## src/rtl/decimate_buffer_if.sv

```systemverilog
// Output stream of the decimating buffer: FWFT head sample plus valid/ready handshake.
// The buffer drives data/valid (master); the consumer drives ready (slave).
interface decimate_buffer_if;
    logic signed [15:0] out_data;
    logic               out_valid;
    logic               out_ready;

    modport master (
        output out_data,
        output out_valid,
        input  out_ready
    );

    modport slave (
        input  out_data,
        input  out_valid,
        output out_ready
    );
endinterface

```

## src/rtl/decimate_buffer.sv

```systemverilog
// Discards the first SKIP samples after reset, keeps every DECIM-th sample after that,
// and queues the kept samples in a first-word-fall-through FIFO with sticky overflow tracking.
module decimate_buffer #(
    parameter int unsigned DECIM = 4,
    parameter int unsigned DEPTH = 8,
    parameter int unsigned SKIP  = 10
) (
    input  logic                         clk,
    input  logic                         reset,
    input  logic signed [15:0]           inData,
    input  logic                         clear_ovf,
    decimate_buffer_if.master            out_bus,
    output logic [$clog2(DEPTH+1)-1:0]   level,
    output logic                         overflow,
    output logic [7:0]                   drop_cnt
);
    localparam int unsigned PtrW = $clog2(DEPTH);
    localparam int unsigned LvlW = $clog2(DEPTH + 1);
    localparam int unsigned PhW  = (DECIM > 1) ? $clog2(DECIM) : 1;

    localparam logic [PhW-1:0]  PhaseMax = PhW'(DECIM - 1);
    localparam logic [LvlW-1:0] LvlFull  = LvlW'(DEPTH);

    logic                  skipping;
    logic [PhW-1:0]        phase_q;
    logic [PtrW-1:0]       wr_ptr_q;
    logic [PtrW-1:0]       rd_ptr_q;
    logic [LvlW-1:0]       level_q;
    logic                  overflow_q;
    logic [7:0]            drop_cnt_q;
    logic signed [15:0]    mem_q [DEPTH];

    logic capture;
    logic pop;
    logic full;
    logic wr_en;
    logic drop;

    // With SKIP == 0 there is nothing to count, so no counter is built at all.
    generate
        if (SKIP == 0) begin : g_no_skip
            assign skipping = 1'b0;
        end else begin : g_skip
            localparam logic [7:0] SkipVal = 8'(SKIP);
            logic [7:0] skip_q;

            always_ff @(posedge clk) begin
                if (reset) begin
                    skip_q <= '0;
                end else if (skipping) begin
                    skip_q <= skip_q + 8'd1;
                end
            end

            assign skipping = skip_q < SkipVal;
        end
    endgenerate

    always_comb begin
        capture = !skipping && (phase_q == '0);
        pop     = (level_q != '0) && out_bus.out_ready;
        full    = (level_q == LvlFull);
        // A full FIFO still accepts the sample when the head leaves on the same edge.
        wr_en   = capture && (!full || pop);
        drop    = capture && full && !pop;
    end

    always_ff @(posedge clk) begin
        if (reset) begin
            phase_q <= '0;
        end else if (!skipping) begin
            phase_q <= (phase_q == PhaseMax) ? '0 : phase_q + 1'b1;
        end
    end

    always_ff @(posedge clk) begin
        if (reset) begin
            wr_ptr_q <= '0;
            rd_ptr_q <= '0;
            level_q  <= '0;
        end else begin
            if (wr_en) begin
                wr_ptr_q <= wr_ptr_q + 1'b1;
            end
            if (pop) begin
                rd_ptr_q <= rd_ptr_q + 1'b1;
            end
            unique case ({wr_en, pop})
                2'b10:   level_q <= level_q + 1'b1;
                2'b01:   level_q <= level_q - 1'b1;
                default: level_q <= level_q;
            endcase
        end
    end

    always_ff @(posedge clk) begin
        if (wr_en && !reset) begin
            mem_q[wr_ptr_q] <= inData;
        end
    end

    // A drop on the clearing edge is counted as the first event of the new window.
    always_ff @(posedge clk) begin
        if (reset) begin
            overflow_q <= 1'b0;
            drop_cnt_q <= '0;
        end else if (clear_ovf) begin
            overflow_q <= drop;
            drop_cnt_q <= {7'd0, drop};
        end else if (drop) begin
            overflow_q <= 1'b1;
            if (drop_cnt_q != 8'hFF) begin
                drop_cnt_q <= drop_cnt_q + 8'd1;
            end
        end
    end

    always_comb begin
        out_bus.out_valid = (level_q != '0);
        out_bus.out_data  = out_bus.out_valid ? mem_q[rd_ptr_q] : '0;
        level             = level_q;
        overflow          = overflow_q;
        drop_cnt          = drop_cnt_q;
    end
endmodule

```

## src/flat_wrapper.sv

```systemverilog
// flat-port wrapper written by rule: the top's interface ports become plain ports
module decimate_buffer_flat 
#(
    parameter int unsigned DECIM = 4,
    parameter int unsigned DEPTH = 8,
    parameter int unsigned SKIP  = 10
)
  (clk, reset, inData, clear_ovf, level, overflow, drop_cnt, out_bus_out_data, out_bus_out_valid, out_bus_out_ready);
  decimate_buffer_if out_bus_i ();
  input  logic clk;
  input  logic reset;
  input  logic signed [15:0] inData;
  input  logic clear_ovf;
  output logic [$clog2(DEPTH+1)-1:0] level;
  output logic overflow;
  output logic [7:0] drop_cnt;
  output wire logic [$bits(out_bus_i.out_data)-1:0] out_bus_out_data;
  output wire logic [$bits(out_bus_i.out_valid)-1:0] out_bus_out_valid;
  input wire logic [$bits(out_bus_i.out_ready)-1:0] out_bus_out_ready;
  assign out_bus_out_data = out_bus_i.out_data;
  assign out_bus_out_valid = out_bus_i.out_valid;
  assign out_bus_i.out_ready = out_bus_out_ready;
  decimate_buffer #(.DECIM(DECIM), .DEPTH(DEPTH), .SKIP(SKIP)) u_core (.clk(clk), .reset(reset), .inData(inData), .clear_ovf(clear_ovf), .out_bus(out_bus_i), .level(level), .overflow(overflow), .drop_cnt(drop_cnt));
endmodule
```

## config.mk

```make
export PLATFORM = asap7
export DESIGN_NAME = decimate_buffer_flat
export DESIGN_NICKNAME = d
export VERILOG_FILES = /design/src/rtl/decimate_buffer_if.sv /design/src/rtl/decimate_buffer.sv /design/src/flat_wrapper.sv
export SDC_FILE = /design/constraint.sdc
export NUM_CORES = 1
export LEC_CHECK = 0
export ABC_AREA = 1
export BUFFER_PORTS_ARGS = -buffer_cell BUFx4_ASAP7_75t_R
export CAP_MARGIN = 20
export CORE_ASPECT_RATIO = 0.75
export CORE_UTILIZATION = 35
export CORNER = WC
export CTS_CLUSTER_DIAMETER = 40
export DETAILED_ROUTE_END_ITERATION = 6
export GPL_ROUTABILITY_DRIVEN = 1
export PLACE_DENSITY = 0.64
export SYNTH_ARGS = -nofsm -noshare
export SYNTH_HDL_FRONTEND = slang
export SYNTH_SLANG_ARGS = --single-unit
```

## constraint.sdc

```tcl
# times in ps, capacitances in fF
create_clock -name clk -period 430 [get_ports clk]
set_input_delay 43 -clock clk [delete_from_list [all_inputs] [get_ports clk]]
set_output_delay 43 -clock clk [all_outputs]
set_load 0.5 [all_outputs]
```

# Word level (Yosys, flattened, before mapping)

Memory sizes are Yosys's and may differ from the RTL's. A register that Yosys moved wholly into a read port is not among the register bits.
Index checks and enable logic that the tools add are counted.

Eq/ne operators: 5
Reduce and logical (&&, ||, !) cells: 19
Multiplexer cells: 12
$add $sub $neg: 7
Magnitude comparators: 1

Operators with widths:

| kind                                                       | count |
|---|---|
| adder 8 x 1 -> 8 bit, second input constant                | 2 |
| 2-to-1 mux 16 bit                                          | 1 |
| less-than comparator 8 x 4 -> 1 bit, second input constant | 1 |
| != test 8 bit, second input constant                       | 1 |
| case mux 4 bit (2 select lines)                            | 1 |
| 2-to-1 mux 1 bit                                           | 7 |
| adder 3 x 1 -> 3 bit, second input constant                | 2 |
| logical AND 1 bit                                          | 6 |
| 2-to-1 mux 3 bit                                           | 2 |
| nonzero test 2 bit                                         | 3 |
| adder 4 x 1 -> 4 bit, second input constant                | 1 |
| equality test 2 bit, second input constant                 | 2 |
| equality test 4 bit, second input constant                 | 1 |
| logical NOT 1 bit                                          | 4 |
| AND reduction 2 bit                                        | 2 |
| nonzero test 4 bit                                         | 1 |
| subtractor 4 x 1 -> 4 bit, second input constant           | 1 |
| adder 2 x 1 -> 2 bit, second input constant                | 1 |
| equality test 2 x 1 -> 1 bit, second input constant        | 1 |
| logical NOT 2 bit                                          | 1 |
| 2-to-1 mux 2 bit                                           | 1 |
| OR reduction 2 bit                                         | 1 |
| logical OR 1 bit                                           | 1 |

Bits in registers: 29
Memories kept: 1
Bits in writable memories: 128
Input bits: 20
Word-level logic and storage cells: 53
Output and inout bits: 30

Memories:

| name         | depth | bits a word | rd ports | clocked after memory_dff | write ports | RTL line              | text |
|---|---|---|---|---|---|---|---|
| u_core.mem_q | 8     | 16          | 1        | 1                        | 1           | decimate_buffer.sv:31 | `logic signed [15:0] mem_q [DEPTH];` |

# Depth between registers and ports, before layout

Gate-level depths: netlist of the first run.

Word-level depth: 7
Mapped depth: 11
Gate-level depth less buffers: 11

# Worst setup path after synthesis of the first run

No wires, ideal clock.

Path kind: reg2reg
Start: register u_core.level_q[1] (netlist: u_core.level[1])
End: register u_core.level_q[2] (netlist: u_core.level[2])
Library setup time: 30.0 ps
Period minus slack after synthesis: 438.0 ps
Stages on the path, launching flop included: 11
Path slack: -8.0 ps
Data required time: 400.0 ps
Path buffers: 0
Arrival time: 408.0 ps
Path through: DFFHQNx1 AND3x2 AOI21x1 NAND2x1 INVx1 FAx1 INVx1 AOI21x1 AOI21x1 AND2x2 NOR2x1

Cells in the longest elaborated chain, start to end: 6
Elaborated cells on any way between the ends: 12
Those cells by class: add/sub: 2; eq/ne: 3; mux: 1; reduce/logical: 6

RTL lines:

| element                                                                      | RTL line                                     | text |
|---|---|---|
| from (decl)                                                                  | decimate_buffer.sv:28                        | `logic [LvlW-1:0] level_q;` |
| from (signal assigned)                                                       | decimate_buffer.sv:89                        | `2'b10: level_q <= level_q + 1'b1;` |
| from (signal assigned)                                                       | decimate_buffer.sv:90                        | `2'b01: level_q <= level_q - 1'b1;` |
| from (signal assigned)                                                       | decimate_buffer.sv:91                        | `default: level_q <= level_q;` |
| equality test 4 bit / nonzero test 4 bit (equally long branches)             | decimate_buffer.sv:62, decimate_buffer.sv:61 |  |
| logical NOT 1 bit / logical AND 1 bit (equally long branches)                | decimate_buffer.sv:64, decimate_buffer.sv:61 |  |
| logical OR 1 bit                                                             | decimate_buffer.sv:64                        | `wr_en = capture && (!full \|\| pop);` |
| logical AND 1 bit                                                            | decimate_buffer.sv:64                        |  |
| equality test 2 x 1 -> 1 bit / equality test 2 bit (equally long branches)   | decimate_buffer.sv:88                        | `unique case ({wr_en, pop})` |
| case mux 4 bit (2 select lines) / nonzero test 2 bit (equally long branches) | --                                           |  |

Parallel ways exist; a longest one is shown, timed or not.
A chain may end at the register's enable or synchronous reset.

==> results of run 1 <==
[layout make-up]
type                            count  area (um2)
Inverter                          128       6.007
Sequential cell                   160       46.69
Multi-Input combinational cell    560       64.11
Timing Repair Buffer              189       22.05
Clock buffer                       28       7.319
Tap cell                          118       3.441
Fill cell                        1505       192.1
Clock inverter                      4      0.4082
Timing Repair inverter              3      0.2624
[metrics by stage]
| step | hold slack, ps | utilization (%) | power, mW | area [um2] |
|---|---|---|---|---|
| 2_1_floorplan | 49.84 | - | 0.6614 | 122.3 |
| 3_3_place_gp | 74.81 | 37.15 | 0.7590 | 127.2 |
| 3_5_place_dp | 75.53 | 37.15 | 0.7589 | 127.2 |
| 4_1_cts | 3.380 | 40.88 | 1.258 | 140.0 |
| 5_1_grt | 3.529 | 43.89 | 1.293 | 150.3 |
| 6_report | 6.006 | 43.89 | 1.260 | 150.3 |
[kinds of logic after synthesis]
logic type | count (synthesis) | share of synthesized area (%)
AO/OA/AOI/OAI | 346 | 28.93
AND/OR/NAND/NOR | 209 | 20.48
buffers and inverters | 202 | 11.70
flip-flops | 160 | 38.20
XOR/XNOR | 4 | 0.5252
adder cells (fa/ha/maj) | 1 | 0.1671
[worst max-delay path, delay by kind of cell, from the launching register on]
| kind | cells | cell delay [ps] |
|---|---|---|
| flip-flops | 1 | 109 |
| buffers and inverters | 3 | 116 |
| AO/OA/AOI/OAI | 4 | 130 |
[Yosys cell counts]
cell / count / area (um2)
AO21x1: 169 / 14.78
DFFHQNx1: 160 / 46.66
OAI21x1: 140 / 16.33
INVx1: 123 / 5.380
NAND3x1: 65 / 10.42
NAND2x1: 57 / 4.986
BUFx2: 44 / 3.208
AOI21x1: 30 / 3.499
NAND2x2: 28 / 4.082
NOR2x1: 28 / 2.449
BUFx12f: 11 / 2.887
BUFx6f: 11 / 1.604
AND2x2: 10 / 0.8748
AND3x1: 9 / 0.7873
OA21x2: 6 / 0.6124
OR3x1: 6 / 0.5249
BUFx4f: 5 / 0.5832
XOR2x2: 4 / 0.6415
BUFx3: 3 / 0.2624
INVx3: 3 / 0.2187
AND2x4: 1 / 0.1458
AND3x2: 1 / 0.1021
AO32x1: 1 / 0.1166
FAx1: 1 / 0.2041
INVx2: 1 / 0.05832
INVx4: 1 / 0.08748
NAND3x2: 1 / 0.2916
NOR3x1: 1 / 0.1604
OR2x2: 1 / 0.08748
OR4x1: 1 / 0.1021
[power by group]
group / leakage [nW] / internal (mW) / switching (mW)
Sequential: 462 / 0.387 / 0.0165
Combinational: 1590 / 0.215 / 0.201
Clock: 164 / 0.285 / 0.153
[per-layer routing]
metal / wire length, um / global-route usage (%) / up-vias
M1: - / - / 3275
M2: 1130 / 17.74 / 4703
M3: 1382 / 14.73 / 492
M4: 283 / 1.878 / 70
M5: 63 / 1.667 / 0
M6: 0 / 0 / 0
M7: 0 / 0 / -
[worst paths after layout]
check	startpoint	endpoint	slack, ps	cells after the start
setup reg to reg	u_core.level[2]	u_core.mem_q[2][14]	-36	9
hold reg to reg	u_core.mem_q[3][1]	u_core.mem_q[3][1]	75	1
setup / recovery	flop	out_bus_out_data[4]	-82	7
hold / removal	out_bus_out_ready	u_core.rd_ptr_q[0]	6	4
[state kept, by name, summed over array words and instances (netlist names), named ones only]
name,cells
u_core.level,4
u_core.g_skip.skip_q,8
u_core.overflow,1
u_core.mem_q,128
u_core.drop_cnt,8
u_core.wr_ptr_q,3
u_core.phase_q,2
u_core.rd_ptr_q,3
[what timing repair did]
item | CTS | global route
cloned | 5 | 18
setup buffers | 14 | 36
pin swaps | 18 | 32
hold buffers | 20 | 0
endpoints found under the hold margin | 73 | 0
gates resized for setup | 57 | 131
endpoints found under the setup margin | 23 | 140
==> impl_metrics.py, run 1 <==
metrics = {
    "synth": {
        "synth_seq_cells": 160,
        "mappedNetlistArea_um2": 122.2,
        "synthDistinctLibCells": 30,
        "synth_fp_nets": 943,
        "yosys_warnings": 1,
        "yosysSeqAreaShare_pct": 38.20,
        "syn_avg_cell_area_um2": 0.1325,
        "syn_inst": 922,
    },
    "worst_setup_path": {
        "crit_path_frequent_cell": "AO21x1",
        "crit_path_max_incr_delay_ps": 109,
        "crit_chain": "BUFx6f, BUFx10, AO21x1, AO21x1, AO21x1, AOI21x1, BUFx4f",
        "crit_fanout": 13,
        "critPathKind": "reg -> out",
        "required_ps": 387,
        "cpMaxStageDelayCell": "DFFHQNx2",
        "arrival_ps": 470,
        "start_kind": "flop",
        "endpoint_kind": "output pin",
    },
    "sta": {
        "setup_tns_ps": -3692,
        "fin_crit_ps": 512.5,
        "relSlewSlack_pct": 36.54,
        "final.period_utilization_pct": 119.2,
        "setup_viol": 145,
        "finalWorstSetupSlack_ps": -82.50,
        "clock_skew_ps": 9.598,
        "finalMaxSlewViolations": 0,
        "rsz0062_at_grt": "true",
        "max_freq_mhz": 1951,
        "hold_viol": 0,
        "tightest_slew_ps": 203.1,
    },
    "final_layout": {
        "nets": 1080,
        "final_common_cell": "AO21x1",
        "final_cell_count_no_fill": 1190,
        "area_growth_pct": 23.02,
        "drive_above_1_share_pct": 31.06,
        "n_antenna_cell": 0,
        "final_cell_mix": "AO21x1, DFFHQNx1, OAI21x1, INVx1, BUFx2",
    },
    "place": {
        "portBuffers": 49,
        "pre_cts_slack_ps": 6.579,
        "finalWeightedCongestion": 0.5508,
        "hpwl_um": 1631,
        "dpl.cell_count": 1067,
    },
    "die": {
        "rows": 59,
        "initial_core_util_pct": 35.68,
        "core_area_um2": 342.4,
        "ioPinCount": 50,
        "dieArea_um2": 428.5,
        "die_x_um": 23.57,
        "die_h_um": 18.18,
    },
    "clock_tree": {
        "clkSinkCount": 160,
        "clockBufferDepth": 2,
        "cts_tree": "done",
        "clockRootBuffer": "BUFx8",
        "cts-buffers-inserted": 17,
        "path_clk_slew_ps": 20,
        "h-tree-depth": 4,
        "worstSkewPairLatency_ps": 114,
    },
    "drt": {
        "dr.pass1.iters": 4,
        "routed_via_density": 7.176,
        "wire_per_inst_um": 2.403,
        "drt-total-wl_um": 2860,
        "drt_iter0_markers": 130,
        "antenna_left": 0,
        "drc": 0,
        "vias": 8540,
    },
    "run": {
        "cap_violations": 0,
    },
    "power": {
        "ir_drop_v": 0.003338,
        "p_leak_nw": 2216,
        "powerDensity_mw_per_mm2": 8386,
    },
    "grt": {
        "grt_pass1_vias": 7447,
        "gr-usage-all-layers_pct": 7.397,
        "grt_max_degree": 28,
        "grt_first_pass_wirelength_um": 3956,
        "grt-ovfl-total": 0,
    },
    "status": {
        "failed_checks": "setup timing",
        "status": "finished with violations",
    },
    "min_path": {
        "hold_class": "in -> reg",
    },
}
Note: power is estimated with default switching activity, not from simulation.
==> inputs of run 2 (changes only) <==
--- a/config.mk
+++ b/config.mk
@@ -7,14 +7,15 @@
 export LEC_CHECK = 0
 export ABC_AREA = 1
 export BUFFER_PORTS_ARGS = -buffer_cell BUFx4_ASAP7_75t_R
-export CAP_MARGIN = 20
 export CORE_ASPECT_RATIO = 0.75
 export CORE_UTILIZATION = 35
 export CORNER = WC
 export CTS_CLUSTER_DIAMETER = 40
 export DETAILED_ROUTE_END_ITERATION = 6
 export GPL_ROUTABILITY_DRIVEN = 1
+export GPL_TIMING_DRIVEN = 0
 export PLACE_DENSITY = 0.64
+export SETUP_SLACK_MARGIN = 10.0
 export SYNTH_ARGS = -nofsm -noshare
 export SYNTH_HDL_FRONTEND = slang
 export SYNTH_SLANG_ARGS = --single-unit
==> impl_metrics.py, run 2 (synthesis results as in run 1) <==
metrics = {
    "place": {
        "pre_cts_slack_ps": -29.52,
        "portBuffers": 35,
        "placed_cell_area_um2": 129.4,
        "finalWeightedCongestion": 0.5856,
        "dpl.cell_count": 1075,
        "hpwl_um": 1983,
    },
    "sta": {
        "setup_viol": 142,
        "hold_viol": 0,
        "fin_crit_ps": 520.8,
        "setup_tns_ps": -3742,
        "tightest_slew_ps": 146.5,
        "finalMaxSlewViolations": 0,
        "finalWorstSetupSlack_ps": -90.82,
        "clock_skew_ps": 9.471,
        "final.period_utilization_pct": 121.1,
        "max_freq_mhz": 1920,
        "rsz0062_at_grt": "true",
        "relSlewSlack_pct": 54.23,
    },
    "power": {
        "p_leak_nw": 2334,
        "ir_drop_v": 0.003655,
        "power_mw": 1.218,
        "powerDensity_mw_per_mm2": 7980,
    },
    "worst_setup_path": {
        "ff2ff_path_depth": 11,
        "start_kind": "flop",
        "crit_end": "out_bus_out_data[13]",
        "r2r-end": "u_core.mem_q[7][13]",
        "arrival_ps": 478,
        "critPathKind": "reg -> out",
        "crit_path_max_incr_delay_ps": 97,
        "required_ps": 387,
        "r2r_setup_slack_ps": -31,
        "cpMaxStageDelayCell": "DFFHQNx1",
        "crit_chain": "BUFx6f, BUFx3, AO21x1, AO21x1, AO21x1, AOI21x1, BUFx4",
        "r2r-start": "u_core.level[1]",
        "crit_fanout": 10,
        "endpoint_kind": "output pin",
        "crit_path_frequent_cell": "AO21x1",
    },
    "grt": {
        "grt_pass1_vias": 7710,
        "gr-usage-all-layers_pct": 8.110,
        "grt_first_pass_wirelength_um": 4281,
        "grt_max_degree": 17,
        "grt-ovfl-total": 0,
    },
    "die": {
        "die_x_um": 23.57,
        "ioPinCount": 50,
        "core_area_um2": 342.4,
        "die_h_um": 18.18,
        "rows": 59,
        "initial_core_util_pct": 35.68,
        "dieArea_um2": 428.5,
    },
    "final_layout": {
        "final_cell_mix": "AO21x1, DFFHQNx1, OAI21x1, INVx1, BUFx2",
        "final_common_cell": "AO21x1",
        "n_antenna_cell": 0,
        "nets": 1091,
        "final_cell_count_no_fill": 1199,
        "drive_above_1_share_pct": 32.19,
        "largest_reg_flops": 128,
        "top_register": "u_core.mem_q",
        "area_growth_pct": 24.97,
        "fillers": 1537,
        "fin_area_um2": 152.7,
    },
    "clock_tree": {
        "cts_tree": "done",
        "path_clk_slew_ps": 19,
        "clkSinkCount": 160,
        "clockRootBuffer": "BUFx8",
        "worstSkewPairLatency_ps": 114,
        "clockBufferDepth": 2,
        "h-tree-depth": 4,
        "cts-buffers-inserted": 17,
    },
    "drt": {
        "wire_per_inst_um": 2.354,
        "routed_via_density": 7.130,
        "vias": 8549,
        "dr.pass1.iters": 3,
        "antenna_left": 0,
        "drc": 0,
        "drt-total-wl_um": 2822,
        "drt_iter0_markers": 63,
    },
    "status": {
        "failed_checks": "setup timing",
        "status": "finished with violations",
    },
    "min_path": {
        "hold_class": "in -> reg",
    },
    "run": {
        "cap_violations": 0,
    },
}
run 2: cell count changes in the layout (fill, tap and decap cells not counted), sizes merged:
cell  delta
INV      -2
BUF     +11
run 2: stage by stage:
step           util, %  hold slack (ps)
3_3_place_gp     37.79            74.79
6_report         44.59            6.117
2_1_floorplan        -            49.84
3_5_place_dp     37.79            75.32
4_1_cts          44.00            2.650
5_1_grt          44.59            2.750
run 2: worst min path at each step:
stage                            start  cells after the start  slack, ps            endpoint
floorplan                    clear_ovf                      2         50  u_core.drop_cnt[0]
global placement    u_core.mem_q[3][4]                      1         75  u_core.mem_q[3][4]
detailed placement  u_core.mem_q[7][8]                      1         75  u_core.mem_q[7][8]
CTS                  out_bus_out_ready                      4          3                flop
global route         out_bus_out_ready                      4          3  u_core.rd_ptr_q[0]
finish               out_bus_out_ready                      4          6  u_core.rd_ptr_q[0]
run 2: repair_timing:
item                       in CTS  in global routing
pin swaps                      12                 25
setup endpoints to repair     153                155
resized for setup             146                 32
setup buffers                  50                  9
hold endpoints to repair       64                  0
gates cloned                   19                  1
hold buffers                   18                  0
run 2: final cells by class:
| cell class | instances | area (um2) | share of cell area [%] |
|---|---|---|---|
| plain buffers | 73 | 9.725 | 6.371 |
| clock buffers | 25 | 7.057 | 4.623 |
| clock inverters | 5 | 0.4374 | 0.2865 |
| inverters | 128 | 5.919 | 3.878 |
| multi-input cells | 560 | 64.52 | 42.26 |
| flip-flops and latches | 160 | 46.66 | 30.56 |
| well taps | 118 | 3.441 | 2.254 |
| repair buffers | 130 | 14.90 | 9.761 |
run 2: power by group:
group          switching, mW  internal (mW)
sequential            0.0185          0.387
clock                  0.149          0.278
combinational          0.190          0.193
total                  0.358          0.858
run 2: critical path: cells and delay by family (launching register included):
kind	cells	cell delay, ps
compound gates	4	135
buf+inv	3	129
flops	1	97
run 2: per-layer routing:
layer	share of wire (%)	routed length, um	global-route usage (%)
M2	43	1208	20.34
M3	47	1339	15.84
M4	7.4	210	1.617
M5	2.2	63	1.676
M6	0	0	0
M7	0	0	0
